**src/rtl/fetch_pkg.sv**
```systemverilog
// Shared types and constants for the instruction fetch unit.
// Build with FETCH_PREFETCH_BUF_EN defined for a two-entry prefetch buffer.
package fetch_pkg;

  localparam int ADDR_W  = 32;
  localparam int INSTR_W = 32;
  localparam logic [ADDR_W-1:0] PC_STEP = 32'd4;

`ifdef FETCH_PREFETCH_BUF_EN
  localparam int BUF_DEPTH = 2;
`else
  localparam int BUF_DEPTH = 1;
`endif

  typedef enum logic [1:0] {
    IDLE   = 2'd0,
    REQ    = 2'd1,
    DRAIN  = 2'd2,
    HALTED = 2'd3
  } fetch_state_e;

  typedef struct packed {
    logic [INSTR_W-1:0] instr;
    logic [ADDR_W-1:0]  pc;
  } fetch_entry_t;

  function automatic logic [ADDR_W-1:0] align_word(input logic [ADDR_W-1:0] addr);
    return {addr[ADDR_W-1:2], 2'b00};
  endfunction

endpackage

```
**src/rtl/fetch_buffer.sv**
```systemverilog
// Depth-1/2 instruction FIFO between the fetch FSM and the decoder.
// Slot 0 is always the head, so the offered instruction comes straight from a register.
module fetch_buffer
  import fetch_pkg::*;
#(
  parameter int DEPTH = BUF_DEPTH
) (
  input  logic         clk,
  input  logic         rst_n,
  input  logic         push,
  input  logic         pop,
  input  logic         flush,
  input  fetch_entry_t push_data,
  output fetch_entry_t head,
  output logic         full,
  output logic         empty
);

  localparam logic [1:0] DEPTH_C = 2'(DEPTH);

  fetch_entry_t slot0_r;
  fetch_entry_t slot1_r;
  logic [1:0]   count_r;

  fetch_entry_t slot0_nxt_s;
  fetch_entry_t slot1_nxt_s;
  logic [1:0]   count_nxt_s;
  logic         empty_s;
  logic         full_s;
  logic         pop_ok_s;
  logic         push_ok_s;

  assign empty_s   = (count_r == 2'd0);
  assign full_s    = (count_r == DEPTH_C);
  assign pop_ok_s  = pop && !empty_s;
  assign push_ok_s = push && (!full_s || pop_ok_s);

  // Next-state for the slots and occupancy count.
  always_comb begin
    slot0_nxt_s = slot0_r;
    slot1_nxt_s = slot1_r;
    count_nxt_s = count_r;
    if (flush) begin
      count_nxt_s = 2'd0;
    end else begin
      case ({push_ok_s, pop_ok_s})
        2'b10: begin
          if (count_r == 2'd0) begin
            slot0_nxt_s = push_data;
          end else begin
            slot1_nxt_s = push_data;
          end
          count_nxt_s = count_r + 2'd1;
        end
        2'b01: begin
          slot0_nxt_s = slot1_r;
          count_nxt_s = count_r - 2'd1;
        end
        2'b11: begin
          if (count_r == 2'd2) begin
            slot0_nxt_s = slot1_r;
            slot1_nxt_s = push_data;
          end else begin
            slot0_nxt_s = push_data;
          end
        end
        default: begin
          count_nxt_s = count_r;
        end
      endcase
    end
  end

  // Slot and count registers.
  always_ff @(posedge clk or negedge rst_n) begin
    if (!rst_n) begin
      slot0_r <= '0;
      slot1_r <= '0;
      count_r <= 2'd0;
    end else begin
      slot0_r <= slot0_nxt_s;
      slot1_r <= slot1_nxt_s;
      count_r <= count_nxt_s;
    end
  end

  assign head  = slot0_r;
  assign full  = full_s;
  assign empty = empty_s;

endmodule

```
**src/rtl/instruction_fetch_unit.sv**
```systemverilog
// Instruction fetch: one outstanding memory read, redirect/halt handling, decoder buffer.
// FETCH_PREFETCH_BUF_EN selects a two-entry buffer so fetch can run ahead of the decoder.
module instruction_fetch_unit
  import fetch_pkg::*;
#(
  parameter logic [ADDR_W-1:0] RESET_PC = 32'h0000_0000
) (
  input  logic               clk,
  input  logic               rst_n,
  output logic               imem_req,
  output logic [ADDR_W-1:0]  imem_addr,
  input  logic               imem_ack,
  input  logic [INSTR_W-1:0] imem_rdata,
  output logic               instr_valid,
  input  logic               instr_ready,
  output logic [INSTR_W-1:0] instruction,
  output logic [ADDR_W-1:0]  instr_pc,
  input  logic               redirect_valid,
  input  logic [ADDR_W-1:0]  redirect_pc,
  input  logic               halt,
  output logic               halted
);

  fetch_state_e      state_r;
  fetch_state_e      state_nxt_s;
  logic [ADDR_W-1:0] pc_r;
  logic [ADDR_W-1:0] pc_nxt_s;
  logic [ADDR_W-1:0] addr_r;
  logic [ADDR_W-1:0] addr_nxt_s;
  logic              req_r;
  logic              req_nxt_s;
  logic              halt_r;
  logic              halted_r;

  logic              redirect_s;
  logic              pop_s;
  logic              push_s;
  logic              buf_full_s;
  logic              buf_empty_s;
  logic              buf_free_s;
  logic              halt_pend_s;
  fetch_entry_t      push_data_s;
  fetch_entry_t      head_s;

  // Redirects are dead once halted; a redirect also cancels any pop in that cycle.
  assign redirect_s  = redirect_valid && (state_r != HALTED);
  assign pop_s       = !buf_empty_s && instr_ready && !redirect_s;
  assign push_s      = (state_r == REQ) && imem_ack && !redirect_s;
  assign buf_free_s  = !buf_full_s || pop_s;
  assign halt_pend_s = halt_r || halt;
  assign push_data_s = {imem_rdata, pc_r};

  fetch_buffer #(
    .DEPTH (BUF_DEPTH)
  ) u_buf (
    .clk       (clk),
    .rst_n     (rst_n),
    .push      (push_s),
    .pop       (pop_s),
    .flush     (redirect_s),
    .push_data (push_data_s),
    .head      (head_s),
    .full      (buf_full_s),
    .empty     (buf_empty_s)
  );

  // FSM next-state and request register next values.
  always_comb begin
    state_nxt_s = state_r;
    req_nxt_s   = req_r;
    addr_nxt_s  = addr_r;
    case (state_r)
      IDLE: begin
        if (halt_pend_s) begin
          state_nxt_s = HALTED;
        end else if (!redirect_s && buf_free_s) begin
          state_nxt_s = REQ;
          req_nxt_s   = 1'b1;
          addr_nxt_s  = pc_r;
        end else begin
          state_nxt_s = IDLE;
        end
      end
      REQ: begin
        if (imem_ack) begin
          req_nxt_s   = 1'b0;
          state_nxt_s = halt_pend_s ? HALTED : IDLE;
        end else if (redirect_s) begin
          state_nxt_s = DRAIN;
        end else begin
          state_nxt_s = REQ;
        end
      end
      DRAIN: begin
        // The response still owed to the stale request is swallowed here.
        if (imem_ack) begin
          req_nxt_s   = 1'b0;
          state_nxt_s = halt_pend_s ? HALTED : IDLE;
        end else begin
          state_nxt_s = DRAIN;
        end
      end
      HALTED: begin
        state_nxt_s = HALTED;
        req_nxt_s   = 1'b0;
      end
      default: begin
        state_nxt_s = IDLE;
        req_nxt_s   = 1'b0;
      end
    endcase
  end

  // PC update: redirect wins over the sequential step.
  always_comb begin
    if (redirect_s) begin
      pc_nxt_s = align_word(redirect_pc);
    end else if (push_s) begin
      pc_nxt_s = pc_r + PC_STEP;
    end else begin
      pc_nxt_s = pc_r;
    end
  end

  // State, PC, halt latch and registered memory-side outputs.
  always_ff @(posedge clk or negedge rst_n) begin
    if (!rst_n) begin
      state_r  <= IDLE;
      pc_r     <= RESET_PC;
      addr_r   <= 32'h0000_0000;
      req_r    <= 1'b0;
      halt_r   <= 1'b0;
      halted_r <= 1'b0;
    end else begin
      state_r  <= state_nxt_s;
      pc_r     <= pc_nxt_s;
      addr_r   <= addr_nxt_s;
      req_r    <= req_nxt_s;
      halt_r   <= halt_r || halt;
      halted_r <= (state_nxt_s == HALTED);
    end
  end

  assign imem_req    = req_r;
  assign imem_addr   = addr_r;
  assign halted      = halted_r;
  assign instr_valid = !buf_empty_s;
  assign instruction = head_s.instr;
  assign instr_pc    = head_s.pc;

endmodule

```
**config.mk**
```make
export PLATFORM = asap7
export DESIGN_NAME = instruction_fetch_unit
export DESIGN_NICKNAME = d
export VERILOG_FILES = /design/src/rtl/fetch_pkg.sv /design/src/rtl/fetch_buffer.sv /design/src/rtl/instruction_fetch_unit.sv
export SDC_FILE = /design/constraint.sdc
export NUM_CORES = 1
export LEC_CHECK = 0
export ABC_CLOCK_PERIOD_IN_PS = 907
export BUFFER_PORTS_ARGS = -buffer_cell BUFx2_ASAP7_75t_R
export CORE_UTILIZATION = 60
export CORNER = TC
export CTS_BUF_LIST = BUFx4_ASAP7_75t_R
export CTS_CLUSTER_SIZE = 8
export DETAILED_ROUTE_END_ITERATION = 7
export PLACE_DENSITY = 0.9
export SYNTH_ARGS = -nofsm -noshare
export SYNTH_HDL_FRONTEND = slang
export SYNTH_HIERARCHICAL = 1
export SYNTH_MINIMUM_KEEP_SIZE = 0
export SYNTH_SLANG_ARGS = --single-unit
```
**constraint.sdc**
```tcl
# times in ps, capacitances in fF
create_clock -name clk -period 907 [get_ports clk]
set_input_delay 90.7 -clock clk [delete_from_list [all_inputs] [get_ports clk]]
set_output_delay 90.7 -clock clk [all_outputs]
set_load 3 [all_outputs]
```
# After elaboration in Yosys (flattened, before gate mapping)

Cells that the tools add are included.

Add/subtract/negate cells: 3
Equal/unequal tests: 16
Mux-type cells: 21
Bitwise logic cells: 2
Reduce and logical (&&, ||, !) cells: 25

Operator list:

| operator                | count |
|---|---|
| $mux W64                | 4 |
| $pmux W64 S3            | 1 |
| $pmux W64 S2            | 1 |
| $mux W32                | 2 |
| $add A32 B3 Y32 const B | 1 |
| $eq A2 B2 Y1 const B    | 6 |
| $mux W2                 | 6 |
| $ne A2 B2 Y1 const B    | 5 |
| $reduce_and A3 Y1       | 3 |
| $logic_and A1 B1 Y1     | 8 |
| $pmux W2 S4             | 1 |
| $eq A2 B1 Y1 const B    | 3 |
| $reduce_bool A3 Y1      | 2 |
| $logic_not A2 Y1        | 2 |
| $mux W1                 | 4 |
| $ne A2 B1 Y1 const B    | 2 |
| $pmux W2 S2             | 1 |
| $reduce_and A4 Y1       | 1 |
| $reduce_bool A2 Y1      | 2 |
| $logic_not A1 Y1        | 3 |
| $logic_or A1 B1 Y1      | 3 |
| $pmux W1 S3             | 1 |
| $add A2 B1 Y2 const B   | 1 |
| $not A1 Y1              | 2 |
| other kinds (2)         | 2 |

Bits in registers: 199
Bits of input ports: 70
Output and inout bits: 99
Logic and storage cells: 78

# Logic depth before layout (Yosys ltp)

Depth in word-level cells: 10
Gate-level depth with buffers: 14
Mapped depth without buffers: 8

# Cells and area by module

Netlist, hierarchy kept.

By module, submodules not included:

| module                 | times used | cells an instance | area an instance (µm²) | sequential area each (µm²) |
|---|---|---|---|---|
| fetch_buffer           | 1          | 823               | 120.693                | 49.280 |
| instruction_fetch_unit | 1          | 375               | 50.928                 | 24.640 |

# Worst setup path after synthesis

Ideal clock, no wire load.

Path type: reg-to-reg
Start: register u_buf.count_r[1]
End: register u_buf.slot0_r, in the netlist u_buf/head[4]
Library setup time: 18.8 ps
Arrival time: 380.9 ps
Slack: 507.3 ps
Stages on the path, launching flop included: 14
Buffers on the path: 6
Path through: DFFASRHQNx1 -> BUFx6f -> NAND2x1 -> BUFx2 -> BUFx2 -> INVx1 -> INVx1 -> AND3x1 -> BUFx3 -> BUFx3 -> BUFx2 -> AO32x1 -> AO211x2 -> OA22x2

Cells in the longest elaborated chain, start to end: 10

RTL lines:

| what                                                                | line                         | text |
|---|---|---|
| start: declaration                                                  | fetch_buffer.sv:23           | `logic [1:0] count_r;` |
| start signal: assignment                                            | fetch_buffer.sv:83           | `count_r <= count_nxt_s;` |
| $logic_not A2 Y1 (*)                                                | fetch_buffer.sv:33           | `assign empty_s = (count_r == 2'd0);` |
| net buf_empty_s                                                     | instruction_fetch_unit.sv:39 | `logic buf_empty_s;` |
| $logic_not A1 Y1 (*)                                                | n/a                          |  |
| net instr_valid                                                     | instruction_fetch_unit.sv:14 | `output logic instr_valid,` |
| $logic_and A1 B1 Y1 (*) (2 in series)                               | instruction_fetch_unit.sv:47 | `assign pop_s = !buf_empty_s && instr_ready && !redirect_s;` |
| net pop_s                                                           | instruction_fetch_unit.sv:36 | `logic pop_s;` |
| $logic_and A1 B1 Y1 (*)                                             | fetch_buffer.sv:35           | `assign pop_ok_s = pop && !empty_s;` |
| $logic_or A1 B1 Y1                                                  | fetch_buffer.sv:36           | `assign push_ok_s = push && (!full_s \|\| pop_ok_s);` |
| $logic_and A1 B1 Y1                                                 | fetch_buffer.sv:36           |  |
| $eq A2 B2 Y1 or $eq A2 B1 Y1 (tied branches)                        | fetch_buffer.sv:46           | `case ({push_ok_s, pop_ok_s})` |
| $ne A2 B2 Y1 (no source line) or $reduce_bool A3 Y1 (tied branches) | n/a                          |  |
| $reduce_and A3 Y1 (no source line)                                  | n/a                          |  |
| end signal: assignment                                              | fetch_buffer.sv:81           | `slot0_r <= slot0_nxt_s;` |
| end: declaration                                                    | fetch_buffer.sv:21           | `fetch_entry_t slot0_r;` |

Mark *: on every way through the listed nets, which the timed path passes. The rest lies on a longest branch.
A chain may end at the register's enable or synchronous reset.

# Final worst setup path

Start: register state_r[0]
End: register u_buf/slot1_r[36] (netlist name)

Cells in the longest elaborated chain, start to end: 10

RTL lines:

| what                                                  | line                                                       | text |
|---|---|---|
| start: declaration                                    | instruction_fetch_unit.sv:24                               | `fetch_state_e state_r;` |
| start signal: assignment                              | instruction_fetch_unit.sv:135                              | `state_r <= state_nxt_s;` |
| $ne A2 B2 Y1                                          | instruction_fetch_unit.sv:46                               | `assign redirect_s = redirect_valid && (state_r != HALTED);` |
| $logic_and A1 B1 Y1                                   | instruction_fetch_unit.sv:46                               |  |
| $logic_not A1 Y1                                      | instruction_fetch_unit.sv:47, instruction_fetch_unit.sv:48 |  |
| $logic_and A1 B1 Y1                                   | instruction_fetch_unit.sv:47                               |  |
| $logic_and A1 B1 Y1                                   | fetch_buffer.sv:35                                         |  |
| $logic_or A1 B1 Y1                                    | fetch_buffer.sv:36                                         |  |
| $logic_and A1 B1 Y1                                   | fetch_buffer.sv:36                                         |  |
| $eq A2 B2 Y1                                          | fetch_buffer.sv:46                                         |  |
| $ne A2 B1 Y1 (no source line) (tied with other cells) | n/a                                                        |  |
| $reduce_and A4 Y1 (no source line)                    | n/a                                                        |  |
| end signal: assignment                                | fetch_buffer.sv:82                                         | `slot1_r <= slot1_nxt_s;` |
| end: declaration                                      | fetch_buffer.sv:22                                         | `fetch_entry_t slot1_r;` |

Several ways; a longest one is shown, not always the timed one.

==> results.cfg <==
[grt]
overflow = 0
grt_first_pass_wirelength_microns = 5914
grt_pass1_vias = 11535
grt_use_total_pct = 12.58
grt_start_max_net_pins = 134

[sta]
setup_violations = 0
slew_headroom_pct = -16.52
rsz0062_at_grt = false
fin_tns_setup_ps = 0
fmax_ghz = 1.964
drv_slew = 48
worst_slew_pin_slew_ps = 372.9
finalCritPeriodShare_pct = 56.15
finalClockSkew_ps = 7.009
finalHoldViolations = 0
setup_ws_ps = 397.7
post-route-min-period_ps = 509.3

[clock_network]
clock-root-buffer = BUFx4
cts_sinks = 195
clk_path_buf_depth = 2
clk_pin_slew_ps = 33
cts_tree = built
cts_hold_buffers = 0
cts_buffers = 17
cts_resized = 0
h-tree-depth = 4
clk_latency_ps = 82
cts_setup_buffers = 0

[routing]
first_pass_iters = 4
wire_per_inst_microns = 2.359
wl_microns = 3805
ant_nets = 0
drc = 0
vias_per_cell = 8.059
via_count = 12999
first_iter_violations = 476

[floorplan]
pin_count = 169
fp.dieW_microns = 18.91
start_util_pct = 60.85
core-area_sq_um = 282.0
rows = 62
die_y_microns = 18.91
dieArea_sq_um = 357.7

[final_layout]
fillers = 1354
num_antenna_cells = 0
drive_above_1_share_pct = 27.20
nNetsFinal = 1548
fin_util_pct = 67.99
area_growth_pct = 11.73

[logic_synthesis]
synth.top_cell.area_share_pct = 43.07
synth.largest_area_cell = DFFASRHQNx1
yosys_register_bits = 195
syn-cell-area_sq_um = 171.6
yosysSeqAreaShare_pct = 43.07
synth_area_leaders = DFFASRHQNx1 43%, AO32x1 9.5%, AO211x2 8.4%
synth_cell_type_count = 39
synthTopCellsByCount = 209 x INVx1, 195 x DFFASRHQNx1, 140 x AO32x1
syn_inst = 1198
yosysWarningCount = 33
syn_avg_cell_area_sq_um = 0.1433
yosysMostFrequentCell = INVx1
synthFlopType = DFFASRHQNx1
async_flop_share_pct = 100.0

[setup_path]
start_kind = register
required_ps = 969
worstPathArrival_ps = 571
rrSetupSlack_ps = 398
worst-setup-path-type = register to register
rr_worst_depth = 8
cp-end-kind = register
crit_fanout = 128

[run_status]
violations = slew limit
status = complete, but fails checks

[pwr]
p_per_area_mw_per_mm2 = 3786
irDropWorstVdd_mv = 2.006
total_power_mw = 0.7261
power_leakage_nw = 131.2

[placed_design]
io_buffers = 164
gp_congestion = 0.5766
dp_hpwl_microns = 2336
pre_cts_ws_ps = 402.3

[hold_path]
hold_path.class = primary input to asynchronous set/reset pin

[job]
maxCapViolations = 0
power by group:
part	internal [mW]	switching, mW
Combinational	0.118	0.166
Clock	0.0443	0.101
Sequential	0.273	0.0232
registers in the layout, indices dropped and copies added (netlist names):
signal,cells
u_buf/head,64
u_buf/slot1_r,64
halted,1
pc_r,30
halt_r,1
imem_addr,30
state_r,2
imem_req,1
u_buf/count_r,2
stage by stage:
step / cell area (sq um) / hold WS [ps] / instances
2_1_floorplan: 180.4 / 67.39 / 1398
3_3_place_gp: 187.7 / 69.95 / 1583
3_5_place_dp: 187.7 / 71.76 / 1583
4_1_cts: 191.8 / 21.67 / 1613
5_1_grt: 191.8 / 17.18 / 1613
6_report: 191.8 / 15.88 / 1613
critical path: stages (launching register included):
cell         delay [ps]
DFFASRHQNx1          91
INVx1                25
AO21x1               65
INVx3                87
NOR2x1               31
OA211x2              50
BUFx10               51
NOR2x1               25
AO21x1               22
cell families (layout without fill, tap and decap cells):
kind of cell	after synthesis	count (layout)	share of synthesized area, %
simple gates	243	243	12.86
compound gates	429	429	32.67
xor+xnor	2	2	0.1869
fa+ha+maj	2	2	0.1529
buf+inv	324	415	10.98
flops	195	195	43.07
other cells	3	203	0.07646
routing by layer:
layer	routed length (microns)	track usage [%]	part of all wire (%)	vias to the layer above
M2	1258	29.76	33	7029
M6	0	0	0	4
M4	540	3.399	14	106
M3	1916	25.96	50	1274
M5	84	2.407	2.2	4
M1	-	-	-	4582
M7	5	0.2031	0.13	-
area by class of cell:
cell class | count | area, sq um | share of cell area (%)
clock buffer | 17 | 1.735 | 0.9048
tap | 124 | 3.616 | 1.886
inverter | 210 | 9.258 | 4.828
tie | 203 | 8.879 | 4.630
timing repair buffer | 175 | 13.25 | 6.911
sequential | 195 | 73.92 | 38.55
clock inverter | 13 | 2.347 | 1.224
multi-input combinational | 676 | 78.75 | 41.07
cells in the final DEF, fill, tap and decap left out, drive strengths merged:
| cell | instances |
|---|---|
| AND2 | 12 |
| AND3 | 10 |
| AND4 | 3 |
| AND5 | 2 |
| AO21 | 101 |
| AO211 | 62 |
| AO22 | 6 |
| AO221 | 7 |
| AO222 | 2 |
| AO32 | 140 |
| AO33 | 1 |
| AOI21 | 2 |
| BUF | 192 |
| CKINVDC | 4 |
| DFFASRHQN | 195 |
| INV | 219 |
| MAJ | 2 |
| NAND2 | 36 |
| NOR2 | 137 |
| NOR3 | 5 |
| OA21 | 38 |
| OA211 | 6 |
| OA22 | 62 |
| OAI21 | 1 |
| OAI22 | 1 |
| OR2 | 6 |
| OR3 | 15 |
| OR4 | 15 |
| OR5 | 2 |
| TIEHI | 195 |
| TIELO | 8 |
| XNOR2 | 2 |
path summary, 6_finish.rpt:
kind / startpoint / to
min in group clk: imem_rdata[21] / u_buf/slot1_r[53]$_DFFE_PN0P_
hold reg to reg: pc_r[31]$_DFFE_PN0P_ / imem_addr[31]$_DFFE_PN0P_
max in group asynchronous: rst_n / u_buf/head[37]$_DFFE_PN0P_
hold / removal: rst_n / imem_addr[7]$_DFFE_PN0P_
setup / recovery: state_r[0]$_DFF_PN0_ / u_buf/slot1_r[36]$_DFFE_PN0P_
setup reg to reg: state_r[0]$_DFF_PN0_ / u_buf/slot1_r[36]$_DFFE_PN0P_
Power figures use the tool's default switching activity.
